`src/rtl/regfile_access_ctrl.sv`:
```
// Operand-fetch / writeback sequencer between decode and the 8x8 register file + ALU.
// Optional R0_HARDWIRED_EN: r0 reads as zero and writes to r0 are dropped (still retired).
module regfile_access_ctrl #(
   parameter int DATA_W  = 8,
   parameter int ADDR_W  = 3,
   parameter int OPC_W   = 4,
   parameter int TIMEOUT = 16
) (
   input  logic              clk,
   input  logic              rst,
   input  logic              instr_valid,
   output logic              instr_ready,
   input  logic [OPC_W-1:0]  instr_op,
   input  logic [ADDR_W-1:0] instr_rd,
   input  logic [ADDR_W-1:0] instr_rs1,
   input  logic [ADDR_W-1:0] instr_rs2,
   input  logic [DATA_W-1:0] instr_imm,
   input  logic              instr_is_imm,
   input  logic              instr_no_wb,
   output logic [ADDR_W-1:0] rf_rd_addr1,
   output logic [ADDR_W-1:0] rf_rd_addr2,
   input  logic [DATA_W-1:0] rf_rd_data1,
   input  logic [DATA_W-1:0] rf_rd_data2,
   output logic              rf_we,
   output logic [ADDR_W-1:0] rf_wr_addr,
   output logic [DATA_W-1:0] rf_wr_data_imm,
   output logic              rf_wr_sel,
   output logic              alu_start,
   output logic [OPC_W-1:0]  alu_op,
   output logic [DATA_W-1:0] alu_a,
   output logic [DATA_W-1:0] alu_b,
   input  logic              alu_done,
   output logic [7:0]        retire_cnt,
   output logic              err_timeout
);

   localparam int CNT_W = (TIMEOUT > 2) ? $clog2(TIMEOUT) : 1;

   typedef enum logic [1:0] {IDLE, FETCH, EXEC, WB} state_t;

   state_t             state_q, state_d;
   logic [OPC_W-1:0]   op_q, op_d;
   logic [ADDR_W-1:0]  rd_q, rd_d;
   logic [ADDR_W-1:0]  addr1_q, addr1_d;
   logic [ADDR_W-1:0]  addr2_q, addr2_d;
   logic [DATA_W-1:0]  imm_q, imm_d;
   logic               is_imm_q, is_imm_d;
   logic               no_wb_q, no_wb_d;
   logic [DATA_W-1:0]  a_q, a_d;
   logic [DATA_W-1:0]  b_q, b_d;
   logic [CNT_W-1:0]   cnt_q, cnt_d;
   logic [7:0]         retire_q, retire_d;
   logic               err_q, err_d;
   logic               wr_allow;

`ifdef R0_HARDWIRED_EN
   assign wr_allow = (rd_q != '0);
`else
   assign wr_allow = 1'b1;
`endif

   always_comb begin
      state_d     = state_q;
      op_d        = op_q;
      rd_d        = rd_q;
      addr1_d     = addr1_q;
      addr2_d     = addr2_q;
      imm_d       = imm_q;
      is_imm_d    = is_imm_q;
      no_wb_d     = no_wb_q;
      a_d         = a_q;
      b_d         = b_q;
      cnt_d       = cnt_q;
      retire_d    = retire_q;
      err_d       = err_q;
      instr_ready = 1'b0;
      alu_start   = 1'b0;
      case (state_q)
         IDLE: begin
            instr_ready = 1'b1;
            if (instr_valid) begin
               op_d     = instr_op;
               rd_d     = instr_rd;
               imm_d    = instr_imm;
               is_imm_d = instr_is_imm;
               no_wb_d  = instr_no_wb;
               // Read addresses only move for instructions that fetch, so they hold otherwise.
               if (!instr_is_imm) begin
                  addr1_d = instr_rs1;
                  addr2_d = instr_rs2;
               end
               state_d = instr_is_imm ? WB : FETCH;
            end
         end
         FETCH: begin
            a_d   = rf_rd_data1;
            b_d   = rf_rd_data2;
`ifdef R0_HARDWIRED_EN
            if (addr1_q == '0) a_d = '0;
            if (addr2_q == '0) b_d = '0;
`endif
            cnt_d   = '0;
            state_d = EXEC;
         end
         EXEC: begin
            alu_start = (cnt_q == '0);
            // A done level still held from the previous op is ignored in the launch cycle.
            if ((cnt_q != '0) && alu_done) begin
               if (no_wb_q) begin
                  state_d  = IDLE;
                  retire_d = retire_q + 8'd1;
               end else begin
                  state_d = WB;
               end
            end else if (cnt_q == CNT_W'(TIMEOUT - 1)) begin
               state_d = IDLE;
               err_d   = 1'b1;
            end else begin
               cnt_d = cnt_q + 1'b1;
            end
         end
         WB: begin
            state_d  = IDLE;
            retire_d = retire_q + 8'd1;
         end
         default: state_d = IDLE;
      endcase
   end

   always_ff @(posedge clk) begin
      if (rst) begin
         state_q  <= IDLE;
         op_q     <= '0;
         rd_q     <= '0;
         addr1_q  <= '0;
         addr2_q  <= '0;
         imm_q    <= '0;
         is_imm_q <= 1'b0;
         no_wb_q  <= 1'b0;
         a_q      <= '0;
         b_q      <= '0;
         cnt_q    <= '0;
         retire_q <= '0;
         err_q    <= 1'b0;
      end else begin
         state_q  <= state_d;
         op_q     <= op_d;
         rd_q     <= rd_d;
         addr1_q  <= addr1_d;
         addr2_q  <= addr2_d;
         imm_q    <= imm_d;
         is_imm_q <= is_imm_d;
         no_wb_q  <= no_wb_d;
         a_q      <= a_d;
         b_q      <= b_d;
         cnt_q    <= cnt_d;
         retire_q <= retire_d;
         err_q    <= err_d;
      end
   end

   // Reset asserted during WB must suppress the write at that same edge.
   assign rf_we          = (state_q == WB) & ~rst & wr_allow;
   assign rf_wr_addr     = rd_q;
   assign rf_wr_sel      = is_imm_q;
   assign rf_wr_data_imm = imm_q;
   assign rf_rd_addr1    = addr1_q;
   assign rf_rd_addr2    = addr2_q;
   assign alu_op         = op_q;
   assign alu_a          = a_q;
   assign alu_b          = b_q;
   assign retire_cnt     = retire_q;
   assign err_timeout    = err_q;

endmodule
```
`config.mk`:
```
export PLATFORM = ihp-sg13g2
export DESIGN_NAME = regfile_access_ctrl
export DESIGN_NICKNAME = d
export VERILOG_FILES = /design/src/rtl/regfile_access_ctrl.sv
export SDC_FILE = /design/constraint.sdc
export NUM_CORES = 1
export LEC_CHECK = 0
export BUFFER_PORTS_ARGS = -buffer_cell sg13g2_buf_2
export CAP_MARGIN = 10
export CORE_MARGIN = 20
export CORE_UTILIZATION = 55
export DETAILED_ROUTE_END_ITERATION = 6
export MAX_ROUTING_LAYER = Metal4
export PLACE_DENSITY_LB_ADDON = 0.15
export SYNTH_ARGS = -nofsm -noshare
export SYNTH_HDL_FRONTEND = slang
export SYNTH_SLANG_ARGS = --single-unit
```
`constraint.sdc`:
```
create_clock -name clk -period 2.3 [get_ports clk]
set_clock_uncertainty 0.2 [all_clocks]
set_input_delay 0.115 -clock clk [delete_from_list [all_inputs] [get_ports clk]]
set_output_delay 0.115 -clock clk [all_outputs]
set_load 0.005 [all_outputs]
```
== Yosys cells after proc, flatten, opt, wreduce, memory -nomap -nowiden ==
Index checks and enable logic that the tools add are counted.

* Bitwise operators: 4
* Reduce and logical (&&, ||, !) cells: 12
* Muxes and demuxes: 14
* Add/subtract/negate cells: 2
* Equality and inequality tests: 10

{| class="wikitable"
|+ Operator list
! kind !! number
|-
| 2-to-1 mux 8 bit || 2
|-
| case mux 8 bit (2 select lines) || 1
|-
| AND reduction 3 bit || 4
|-
| 2-to-1 mux 2 bit || 5
|-
| inequality test 2 bit (second input constant) || 5
|-
| adder 8 x 1 -> 8 bit (second input constant) || 1
|-
| 2-to-1 mux 4 bit || 2
|-
| case mux 2 bit (4 select lines) || 1
|-
| case mux 4 bit (2 select lines) || 1
|-
| adder 4 x 1 -> 4 bit (second input constant) || 1
|-
| == test 2 bit (second input constant) || 2
|-
| == test 4 bit (second input constant) || 1
|-
| zero test 4 bit || 1
|-
| AND reduction 2 bit || 2
|-
| nonzero test 2 bit || 2
|-
| nonzero test 4 bit || 1
|-
| inequality test 3 bit (second input constant) || 1
|-
| inverter 1 bit || 3
|-
| == test 2 x 1 -> 1 bit (second input constant) || 1
|-
| zero test 2 bit || 1
|-
| 2-to-1 mux 1 bit || 2
|-
| AND 1 bit || 1
|-
| logical AND 1 bit || 1
|}

* Bits in registers: 54
* Output and inout port bits: 50
* Bits of input ports: 43
* Word-level logic and storage cells: 55

== Logic depth before layout (Yosys ltp) ==
Gate-level depths: netlist (run 1).

* Depth after elaboration: 4
* Mapped depth: 7
* Gate-level depth less buffers: 4

== Worst setup path after synthesis (run 1) ==
OpenSTA, ideal clock, no wires.

* Path kind: reg2reg
* Start point: register cnt_q[0]
* End point: register retire_q[5], in the netlist retire_cnt[5]
* Arrival time: 851 ps
* Setup time: 118 ps
* Setup slack: 1131 ps
* Data required time: 1982 ps
* Cell stages (with the launch flop): 6
* Clock period less this slack: 1169 ps
* Path buffers: 1
* Cell sequence: dfrbpq_1 or4_1 a22oi_1 buf_8 nor3_2 mux2_1

* Longest elaborated chain between the ends: 4

{| class="wikitable"
|+ RTL lines
! what !! line !! RTL
|-
| start: declaration || 51 || <nowiki>logic [CNT_W-1:0] cnt_q, cnt_d;</nowiki>
|-
| start signal: assignment || 156 || <nowiki>cnt_q <= cnt_d;</nowiki>
|-
| nonzero test 4 bit || 108 || <nowiki>if ((cnt_q != '0) && alu_done) begin</nowiki>
|-
| logical AND 1 bit || 108 ||
|-
| inequality test 2 bit (no source line) || - ||
|-
| AND reduction 3 bit (no source line) || - ||
|-
| end signal: assignment || 157 || <nowiki>retire_q <= retire_d;</nowiki>
|-
| end: declaration || 52 || <nowiki>logic [7:0] retire_q, retire_d;</nowiki>
|}

Every way passes these cells.
A chain may end at the register's enable or synchronous reset.

== Worst setup path in the final report (run 1) ==
* Start point: register state_q[0]
* End point: register a_q[2], in the netlist alu_a[2]

* Longest elaborated chain between the ends: 1

{| class="wikitable"
|+ RTL lines
! what !! line !! RTL
|-
| start: declaration || 41 || <nowiki>state_t state_q, state_d;</nowiki>
|-
| start signal: assignment || 146 || <nowiki>state_q <= state_d;</nowiki>
|-
| == test 2 x 1 -> 1 bit || 78 || <nowiki>case (state_q)</nowiki>
|-
| end signal: assignment || 140 || <nowiki>a_q <= '0;</nowiki>
|-
| end signal: assignment || 154 || <nowiki>a_q <= a_d;</nowiki>
|-
| end: declaration || 49 || <nowiki>logic [DATA_W-1:0] a_q, a_d;</nowiki>
|}

Every way passes these cells.

==> results of run 1 <==
[what timing repair did]
action | in CTS | in global routing
hold buffers | 42 | 0
setup buffers | 0 | 0
hold endpoints to repair | 44 | 0
[sequential cells by signal, summed over array words and instances, names as in the netlist, 3 cells and up]
register / cells
retire_cnt: 8
alu_b: 8
alu_op: 4
alu_a: 8
rf_wr_data_imm: 8
rf_rd_addr1: 3
rf_rd_addr2: 3
rf_wr_addr: 3
cnt_q: 4
[worst reg2reg max path: stages, from the launching register on]
cell and delay [ns]:
dfrbpq_1 0.20, buf_1 0.15, inv_1 0.12, nor2_2 0.14
buf_1 0.16, buf_1 0.19, nand2_1 0.12, a21oi_1 0.08
[cell type report]
| class | instances | share of cell area (%) |
|---|---|---|
| inverters | 7 | 0.5796 |
| repair buffers | 152 | 25.12 |
| multi-input cells | 185 | 25.95 |
| clock buffers | 9 | 1.987 |
| clock inverters | 2 | 0.1656 |
| tie cells | 54 | 5.962 |
| flip-flops and latches | 54 | 40.24 |
[logic make-up (layout without fill, tap and decap cells)]
logic type / after synthesis / in the layout / share of synthesized area, %
XOR/XNOR: 2 / 2 / 0.6382
AND/OR/NAND/NOR: 123 / 123 / 22.86
flip-flops: 54 / 54 / 58.16
other: 1 / 54 / 0.1596
AO/OA/AOI/OAI: 51 / 51 / 10.41
multiplexers: 9 / 9 / 3.590
buffers and inverters: 21 / 170 / 4.188
[per-layer routing]
metal	track usage, %	routed length [um]
Metal2	23.98	5947
Metal3	11.51	4104
Metal4	0.2725	534
Metal5	-	0
[synthesized netlist by cell type]
library cell / count / area, um2
nor3_1: 5 / 45.36
tiehi: 1 / 7.258
or4_1: 2 / 29.03
a22oi_1: 4 / 43.39
nand3b_1: 1 / 12.70
nand4_1: 3 / 32.66
buf_8: 2 / 47.17
and3_1: 2 / 25.40
and4_2: 1 / 16.33
a21oi_1: 41 / 372.0
xor2_1: 1 / 14.52
o21ai_1: 5 / 45.36
or3_2: 4 / 58.06
nor2b_1: 6 / 54.43
nor3_2: 1 / 16.33
buf_4: 1 / 14.52
nor4_1: 2 / 21.77
nand2_1: 71 / 515.3
and2_1: 10 / 90.72
dfrbpq_1: 54 / 2645
a21o_1: 1 / 12.70
xnor2_1: 1 / 14.52
buf_2: 6 / 54.43
inv_1: 7 / 38.10
nand3_1: 3 / 27.22
nor2_1: 10 / 72.58
buf_1: 5 / 36.29
nor2_2: 2 / 21.77
mux2_1: 9 / 163.3
[cell usage in the layout, fill, tap and decap left out, types with 5 or more instances in the layout]
cell / instances
nor3_1: 5
buf_1: 18
mux2_1: 9
a21oi_1: 41
and2_1: 10
dlygate4sd3_1: 42
tiehi: 54
inv_1: 9
nor2b_1: 6
buf_4: 9
nand2_1: 71
nor2_1: 10
dfrbpq_1: 54
buf_2: 92
o21ai_1: 5
[path summary, 6_finish.rpt]
path              cells after the start         end  slack (ns)        from
hold / removal                        1  state_q[0]        0.08  state_q[0]
hold reg to reg                       1  state_q[0]        0.08  state_q[0]
setup reg to reg                      7    alu_a[2]        0.84  state_q[0]
setup / recovery                      7    alu_a[2]        0.84  state_q[0]
[metrics by stage]
step / std cells / util (%) / total power [mW] / setup WS (ns)
finish: 463 / 83.34 / 1.917 / 0.8373
global route: 463 / 83.34 / 1.976 / 0.7271
CTS: 463 / 83.34 / 1.922 / 0.8665
detailed placement: 410 / 72.85 / 1.544 / 0.8836
global placement: 410 / 72.85 / 1.538 / 0.9195
floorplan: 314 / - / 1.464 / 1.131
[power groups by stage]
stage | combinational, mW | clock [mW] | sequential [mW]
floorplan | 0.105 | 0 | 1.36
CTS | 0.225 | 0.352 | 1.34
global route | 0.255 | 0.374 | 1.35
detailed placement | 0.181 | 0 | 1.36
finish | 0.231 | 0.340 | 1.35
global placement | 0.177 | 0 | 1.36
==> summary.md, run 1 <==
| Metric | Value |
|---|---|
| Power Dens Cells | `291.7 nW/um2` |
| Nets | `506` |
| CP peak stage delay | `0.20 ns` |
| Leak | `~130 nW` |
| Sequential power share | `about 70%` |
| Top cell by count, worst path | `buf_1` |
| Cts repair resizes | `0` |
| Clk slew on worst S/H paths | `0.05 ns` |
| Hold Slack | `0.08073 ns` |
| Fmax | `683.7 MHz` |
| Clk sinks | `54` |
| Clock Path Buffers | `2` |
| Status | `completed` |
| Critical path endpoint category | `flop` |
| Synth unique cells | `29` |
| Vias in the first global route | `2445` |
| Initial DRT Pass Iterations | `4` |
| Placeable Area | `7887 um2` |
| Final setup vio count | `0` |
| Register area | `roughly 2600 um2` |
| Critical path type | `reg2reg` |
| Placed wire-length estimate | `~7400 um` |
| Initial antenna violation count | `0` |
| Cell area after layout | `6574 um2` |
| Clk root buf | `buf_4` |
| Global-route wire length before repair | `16520 um` |
| N_diodes | `0` |
| Tcrit/Tclk final | `63.60%` |
| Top-Level Pins | `93` |
| Part of the Yosys area used for sequential elements | `58.16%` |
| Routed WL | `10590 um` |
| Max IR drop VDD | `roughly 3.5 mV` |
| Grt total ovfl | `0` |
| Post-DP Area | `5746 um2` |
| Synthesis-to-layout area growth | `44.52%` |
| Area taken by multi-input logic gates | `between 1500 and 2000 um2` |
| Crit-path slowest cell | `dfrbpq_1` |
| CTS buffer count | `9` |
| Buffer and inverter count on the worst path | `4` |
| Buffers added on ports | `92` |
| Hold Crit Class | `reg2reg` |
| Yosys reg bits | `54` |
| Drt via density | `5.091` |
| Num tapcells | `0` |
| Syn_area_per_cell | `17.43 um2` |
| Layout cell share with drive strength beyond 1 | `23.54%` |
| Switch share | `16.84%` |
| Row count | `23` |
| Final min period | `around 1.5 ns` |
| Max-slew headroom | `between 80% and 90%` |
| Clk network pwr share | `17.8%` |
| Reported max-cap violation count | `0` |
| Family with the most delay on the worst path | `buffers and inverters` |
| Die footprint | `17150 um2` |
| Residual DRC count | `0` |
| Combinational Power Share | `12.0%` |
| Worst-Skew Late Latency | `between 0.2 and 0.25 ns` |
| Die width | `130.9 um` |
| Routed vias | `around 2400` |
| Routed len/inst | `~23 um` |
| Int Power | `about 1.6 mW` |
| Starting Density | `57.67%` |
| Sw Pwr | `322.9 uW` |
| Worst Path Required | `2.20 ns` |
| Largest net degree at the start of global routing | `9` |
| Yosys warns | `1` |
| Pins Over Slew Limit | `0` |
| Iter 0 DRT Violations | `115` |
| Final Hold Violating Endpoints | `0` |
| RSZ-0062 raised after global routing | `no` |
| Cells after Synth | `261` |
| Mapped Area | `4549 um2` |
| Slew @ Worst Pin | `0.3570 ns` |
| CP max FO | `8` |
| Startpoint types | `flop` |
| Final ANT Viol Nets | `0` |
| Filler cells | `307` |
| Critical path data arrival time | `approximately 1.4 ns` |
| TritonCTS clock tree | `done` |
| Die H | `130.9 um` |
| Crit path cell chain | `buf_1 -> inv_1 -> nor2_2 -> buf_1 -> buf_1 -> nand2_1 -> a21oi_1` |
| GRT Util Overall | `roughly an eighth` |
| Htree depth | `3` |
| TNS Setup | `0 ns` |
| GPL Wtd Cong | `0.6641` |
| Max-fanout violation count | `0` |
No activity file was read; power rests on OpenSTA's default activity.
==> inputs of run 2 (changes only) <==
--- a/config.mk
+++ b/config.mk
@@ -8,7 +8,7 @@
 export BUFFER_PORTS_ARGS = -buffer_cell sg13g2_buf_2
 export CAP_MARGIN = 10
 export CORE_MARGIN = 20
-export CORE_UTILIZATION = 55
+export CORE_UTILIZATION = 51
 export DETAILED_ROUTE_END_ITERATION = 6
 export MAX_ROUTING_LAYER = Metal4
 export PLACE_DENSITY_LB_ADDON = 0.15
==> constraint.sdc (replaced) <==
create_clock -name clk -period 1.5 [get_ports clk]
set_clock_uncertainty 0.2 [all_clocks]
set_input_delay 0.075 -clock clk [delete_from_list [all_inputs] [get_ports clk]]
set_output_delay 0.075 -clock clk [all_outputs]
set_load 0.005 [all_outputs]
==> summary.md, run 2 (synthesis gave the netlist of run 1 again) <==
| Metric | Value |
|---|---|
| TritonCTS clock tree | `done` |
| Clk root buf | `buf_4` |
| Worst-Skew Late Latency | `0.24 ns` |
| Clk network pwr share | `18.0%` |
| Worst Path Required | `1.42 ns` |
| GR Util Metal2 | `23.92%` |
| Nets | `514` |
| Die footprint | `roughly 18000 um2` |
| Post-CTS setup buffers | `0` |
| Tcrit/Tclk final | `between 90% and 100%` |
| Initial antenna violation count | `0` |
| Power Dens Cells | `443.0 nW/um2` |
| GRT Util Overall | `roughly an eighth` |
| Family with the most delay on the worst path | `simple AND/OR/NAND/NOR gates` |
| CP peak stage delay | `approximately 0.25 ns` |
| Routed WL | `10630 um` |
| Final setup vio count | `0` |
| Int Power | `2.458 mW` |
| Initial DRT Pass Iterations | `4` |
| Setup ws final | `0.09086 ns` |
| Beginning of the worst hold path | `alu_a[2]` |
| RR Startpoint | `cnt_q[0]` |
| Sequential power share | `a little under 70%` |
| Htree depth | `3` |
| FF-to-FF setup slack | `0.09 ns` |
| N_diodes | `0` |
| Layout cell share with drive strength beyond 1 | `23.57%` |
| Drt via density | `just over 5` |
| Row count | `24` |
| Reported max-cap violation count | `0` |
| Crit path cell chain | `or4_1 -> a22oi_1 -> buf_1 -> or3_2 -> a21oi_1` |
| Final Hold Violating Endpoints | `0` |
| Dpl ws | `0.1233 ns` |
| Routed len/inst | `~23 um` |
| Critical path endpoint category | `flop` |
| GPL Wtd Cong | `about 0.66` |
| Clk slew on worst S/H paths | `0.05 ns` |
| Placeable Area | `8535 um2` |
| Grt total ovfl | `0` |
| Final min period | `between 1 and 1.5 ns` |
| Most Crowded Layer GR | `Metal2` |
| CTS buffer count | `9` |
| Max IR drop VDD | `7.394 mV` |
| Clock Path Buffers | `2` |
| Commonest cells after routing, fill and taps aside | `92 x buf_2, 71 x nand2_1, 54 x dfrbpq_1, 54 x tiehi, 47 x dlygate4sd3_1` |
| Hold Crit Class | `reg2reg` |
| Worst hold path stage count | `2` |
| Combinational Power Share | `12.4%` |
| Largest net degree at the start of global routing | `9` |
| Top-Level Pins | `93` |
| Slew @ Worst Pin | `between 0.2 and 0.25 ns` |
| Hold Slack | `0.1011 ns` |
| TNS Setup | `0 ns` |
| Hold Path End | `alu_a[2]` |
| RSZ-0062 raised after global routing | `no` |
| Metal3 GRT Util | `between 10% and 20%` |
| Starting Density | `53.30%` |
| Critical path type | `reg2reg` |
| Leak | `roughly 160 nW` |
| Sw Pwr | `505.6 uW` |
| Residual DRC count | `0` |
| Max-fanout violation count | `0` |
| Buffer and inverter count on the worst path | `1` |
| Reg2Reg Depth | `5` |
| Filler cells | `349` |
| CP max FO | `8` |
| Vias in the first global route | `2453` |
| Routed vias | `2380` |
| Critical path data arrival time | `1.32 ns` |
| Clk sinks | `54` |
| Global-route wire length before repair | `16430 um` |
| Most common cell after layout, fill and taps aside | `buf_2` |
| Pins Over Slew Limit | `0` |
| Switch share | `17.06%` |
| Buffers added on ports | `just over 90` |
| Crit-path slowest cell | `dfrbpq_1` |
| Metal4 usage | `0.1328%` |
| Max-slew headroom | `91.04%` |
| Die width | `134.4 um` |
| Placed wire-length estimate | `7652 um` |
| FF-to-FF End | `retire_cnt[2]` |
| Num tapcells | `0` |
| Status | `completed` |
| Synthesis-to-layout area growth | `47.07%` |
| Fmax | `709.7 MHz` |
| Final ANT Viol Nets | `0` |
| Startpoint types | `flop` |
| Iter 0 DRT Violations | `150` |
| Die H | `134.4 um` |
[run 2: worst reg2reg max path, stage by stage (launching register included)]
cell and delay (ns):
dfrbpq_1 0.25, or4_1 0.25, a22oi_1 0.20, buf_1 0.21, or3_2 0.13, a21oi_1 0.05
[run 2: power by group through the flow]
| stage | Clock [mW] | Sequential [mW] | Combinational [mW] |
|---|---|---|---|
| floorplan | 0 | 2.08 | 0.161 |
| global placement | 0 | 2.09 | 0.273 |
| detailed placement | 0 | 2.09 | 0.278 |
| CTS | 0.547 | 2.06 | 0.359 |
| global route | 0.594 | 2.06 | 0.406 |
| finish | 0.533 | 2.06 | 0.367 |
[run 2: how the worst max path moves through the flow]
stage	start	endpoint	slack [ns]	depth (start not counted)
global placement	cnt_q[0]	retire_cnt[2]	0.16	5
detailed placement	cnt_q[0]	retire_cnt[1]	0.12	5
CTS	cnt_q[0]	state_q[0]	0.05	5
finish	cnt_q[0]	retire_cnt[2]	0.09	5
floorplan	cnt_q[0]	retire_cnt[5]	0.33	5
global route	cnt_q[0]	retire_cnt[3]	0.01	5
[run 2: through the flow]
stage | std cells | cell area (um2) | total power [mW] | util (%)
floorplan | 314 | 4933 | 2.244 | -
global placement | 413 | 5768 | 2.361 | 67.58
detailed placement | 413 | 5768 | 2.368 | 67.58
CTS | 471 | 6677 | 2.967 | 78.23
global route | 471 | 6690 | 3.065 | 78.38
finish | 471 | 6690 | 2.964 | 78.38
[run 2: cell type report]
type / instances / area, um2 / share of cell area (%)
Clock buffer: 9 / 130.6 / 1.953
Tie cell: 54 / 391.9 / 5.858
Clock inverter: 2 / 10.89 / 0.1627
Sequential cell: 54 / 2645 / 39.54
Timing Repair Buffer: 160 / 1755 / 26.23
Inverter: 7 / 38.10 / 0.5696
Multi-Input combinational cell: 185 / 1718 / 25.68
[run 2: timing repair]
item	CTS	global route
endpoints found under the hold margin	51	0
hold buffers	47	0
endpoints found under the setup margin	0	4
resized for setup	0	2
[run 2: per-layer routing]
| layer | wire length [um] | up-vias |
|---|---|---|
| Metal1 | - | 1285 |
| Metal2 | 6108 | 1053 |
| Metal3 | 4202 | 42 |
| Metal4 | 322 | 0 |
| Metal5 | 0 | - |
==> inputs of run 3 (changes only) <==
--- a/config.mk
+++ b/config.mk
@@ -8,7 +8,7 @@
 export BUFFER_PORTS_ARGS = -buffer_cell sg13g2_buf_2
 export CAP_MARGIN = 10
 export CORE_MARGIN = 20
-export CORE_UTILIZATION = 51
+export CORE_UTILIZATION = 55
 export DETAILED_ROUTE_END_ITERATION = 6
 export MAX_ROUTING_LAYER = Metal4
 export PLACE_DENSITY_LB_ADDON = 0.15
==> constraint.sdc (replaced) <==
create_clock -name clk -period 1.7 [get_ports clk]
set_clock_uncertainty 0.2 [all_clocks]
set_input_delay 0.085 -clock clk [delete_from_list [all_inputs] [get_ports clk]]
set_output_delay 0.085 -clock clk [all_outputs]
set_load 0.005 [all_outputs]
==> summary.md, run 3 (synthesis gave the netlist of run 1 again) <==
| Metric | Value |
|---|---|
| Worst-Skew Late Latency | `0.22 ns` |
| Die footprint | `17150 um2` |
| RSZ-0062 raised after global routing | `no` |
| Commonest cells after routing, fill and taps aside | `93 x buf_2, 71 x nand2_1, 54 x dfrbpq_1, 54 x tiehi, 46 x dlygate4sd3_1` |
| Fmax | `about 630 MHz` |
| Clock Path Buffers | `2` |
| Starting Density | `57.67%` |
| Total power | `2.609 mW` |
| Final setup vio count | `0` |
| Power Dens Cells | `390.7 nW/um2` |
| CTS buffer count | `9` |
| GPL Wtd Cong | `0.6669` |
| Finished Layout Cells | `472` |
| Critical path data arrival time | `1.49 ns` |
| Leak | `129.3 nW` |
| Pins Over Slew Limit | `0` |
| Nets | `515` |
| Die H | `130.9 um` |
| Placeable Area | `7887 um2` |
| Top-Level Pins | `93` |
| Buffers added on ports | `a little over 90` |
| Critical path type | `reg2reg` |
| Residual DRC count | `0` |
| Final Hold Violating Endpoints | `0` |
| Metal4 wire length | `305 um` |
| GRT Util Overall | `11.94%` |
| Tcrit/Tclk final | `93.15%` |
| Hold Crit Class | `reg2reg` |
| Iter 0 DRT Violations | `180` |
| Clk sinks | `54` |
| DR top layer | `Metal4` |
| Final ANT Viol Nets | `0` |
| Global-route wire length before repair | `between 15000 and 20000 um` |
| Num tapcells | `0` |
| Reported max-cap violation count | `0` |
| Startpoint types | `flop` |
| Routed len/inst | `roughly 23 um` |
| Clk root buf | `buf_4` |
| Worst Path Required | `1.61 ns` |
| Initial antenna violation count | `0` |
| Max IR drop VDD | `4.610 mV` |
| TritonCTS clock tree | `done` |
| Metal2 WL | `6301 um` |
| Routed vias | `around 2500` |
| Max-slew headroom | `84.78%` |
| Max-fanout violation count | `0` |
| Row count | `23` |
| Critical path endpoint category | `flop` |
| Slew @ Worst Pin | `0.3817 ns` |
| Placed wire-length estimate | `7552 um` |
| Vias in the first global route | `roughly 2500` |
| Status | `completed` |
| Drt via density | `5.203` |
| Grt total ovfl | `0` |
| N_diodes | `0` |
| Initial DRT Pass Iterations | `4` |
| Final min period | `1.584 ns` |
| Htree depth | `3` |
| WL Metal3 | `4181 um` |
| Layout cell share with drive strength beyond 1 | `23.31%` |
| Most common cell after layout, fill and taps aside | `buf_2` |
| Synthesis-to-layout area growth | `46.79%` |
| TNS Setup | `0 ns` |
| Die width | `130.9 um` |
| Placed Cells | `about 410` |
| Routed WL | `10790 um` |
| Largest net degree at the start of global routing | `9` |
| Clk slew on worst S/H paths | `0.05 ns` |
| CP max FO | `6` |
-- run 3: changes by cell type in the layout (fill, tap and decap cells not counted), sizes merged --
cell         before  now
dlygate4sd3      47   46
buf             122  124
-- run 3: power breakdown --
group	switching, mW	internal [mW]
clock network	0.264	0.199
registers	0.0258	1.79
logic	0.153	0.173
total	0.443	2.17
-- run 3: per-stage QoR --
stage	area, um2	util [%]	hold WS (ns)	worst slack (ns)
CTS	6655	84.38	0.09348	0.08516
finish	6677	84.66	0.09281	0.1165
detailed placement	5763	73.06	0.05952	0.3065
floorplan	4933	-	-0.009243	0.5314
global route	6677	84.66	0.1123	0.04861
global placement	5763	73.06	0.05510	0.3470
-- run 3: critical path, cell delays in order (launching register included) --
cell and delay [ns]:
dfrbpq_1 0.22, buf_1 0.15, inv_1 0.10, nor2_2 0.13
buf_1 0.13, nand2_1 0.07, a21oi_1 0.07, dlygate4sd3_1 0.39
-- run 3: layer usage --
layer / global-route usage [%] / vias to the layer above
Metal5: - / -
Metal4: 0.1635 / 0
Metal3: 11.51 / 60
Metal2: 24.28 / 1110
Metal1: - / 1286
-- run 3: final cells by class --
class	count	area [um2]
Clock buffer	9	130.6
Clock inverter	2	10.89
Fill cell	278	1210
Inverter	7	38.10
Multi-Input combinational cell	185	1706
Sequential cell	54	2645
Tie cell	54	391.9
Timing Repair Buffer	161	1755
-- run 3: repair_timing --
action                                 in CTS  in global routing
setup endpoints to repair                   0                  1
gates resized for setup                     0                  0
hold buffers                               46                  0
endpoints found under the hold margin      44                  0
setup buffers                               0                  3
-- run 3: worst paths after layout --
check	startpoint	endpoint	slack (ns)	depth (start not counted)
max reg2reg	state_q[0]	alu_b[5]	0.12	7
max	state_q[0]	alu_b[5]	0.12	7
min	err_timeout	err_timeout	0.09	2
min reg2reg	err_timeout	err_timeout	0.09	2
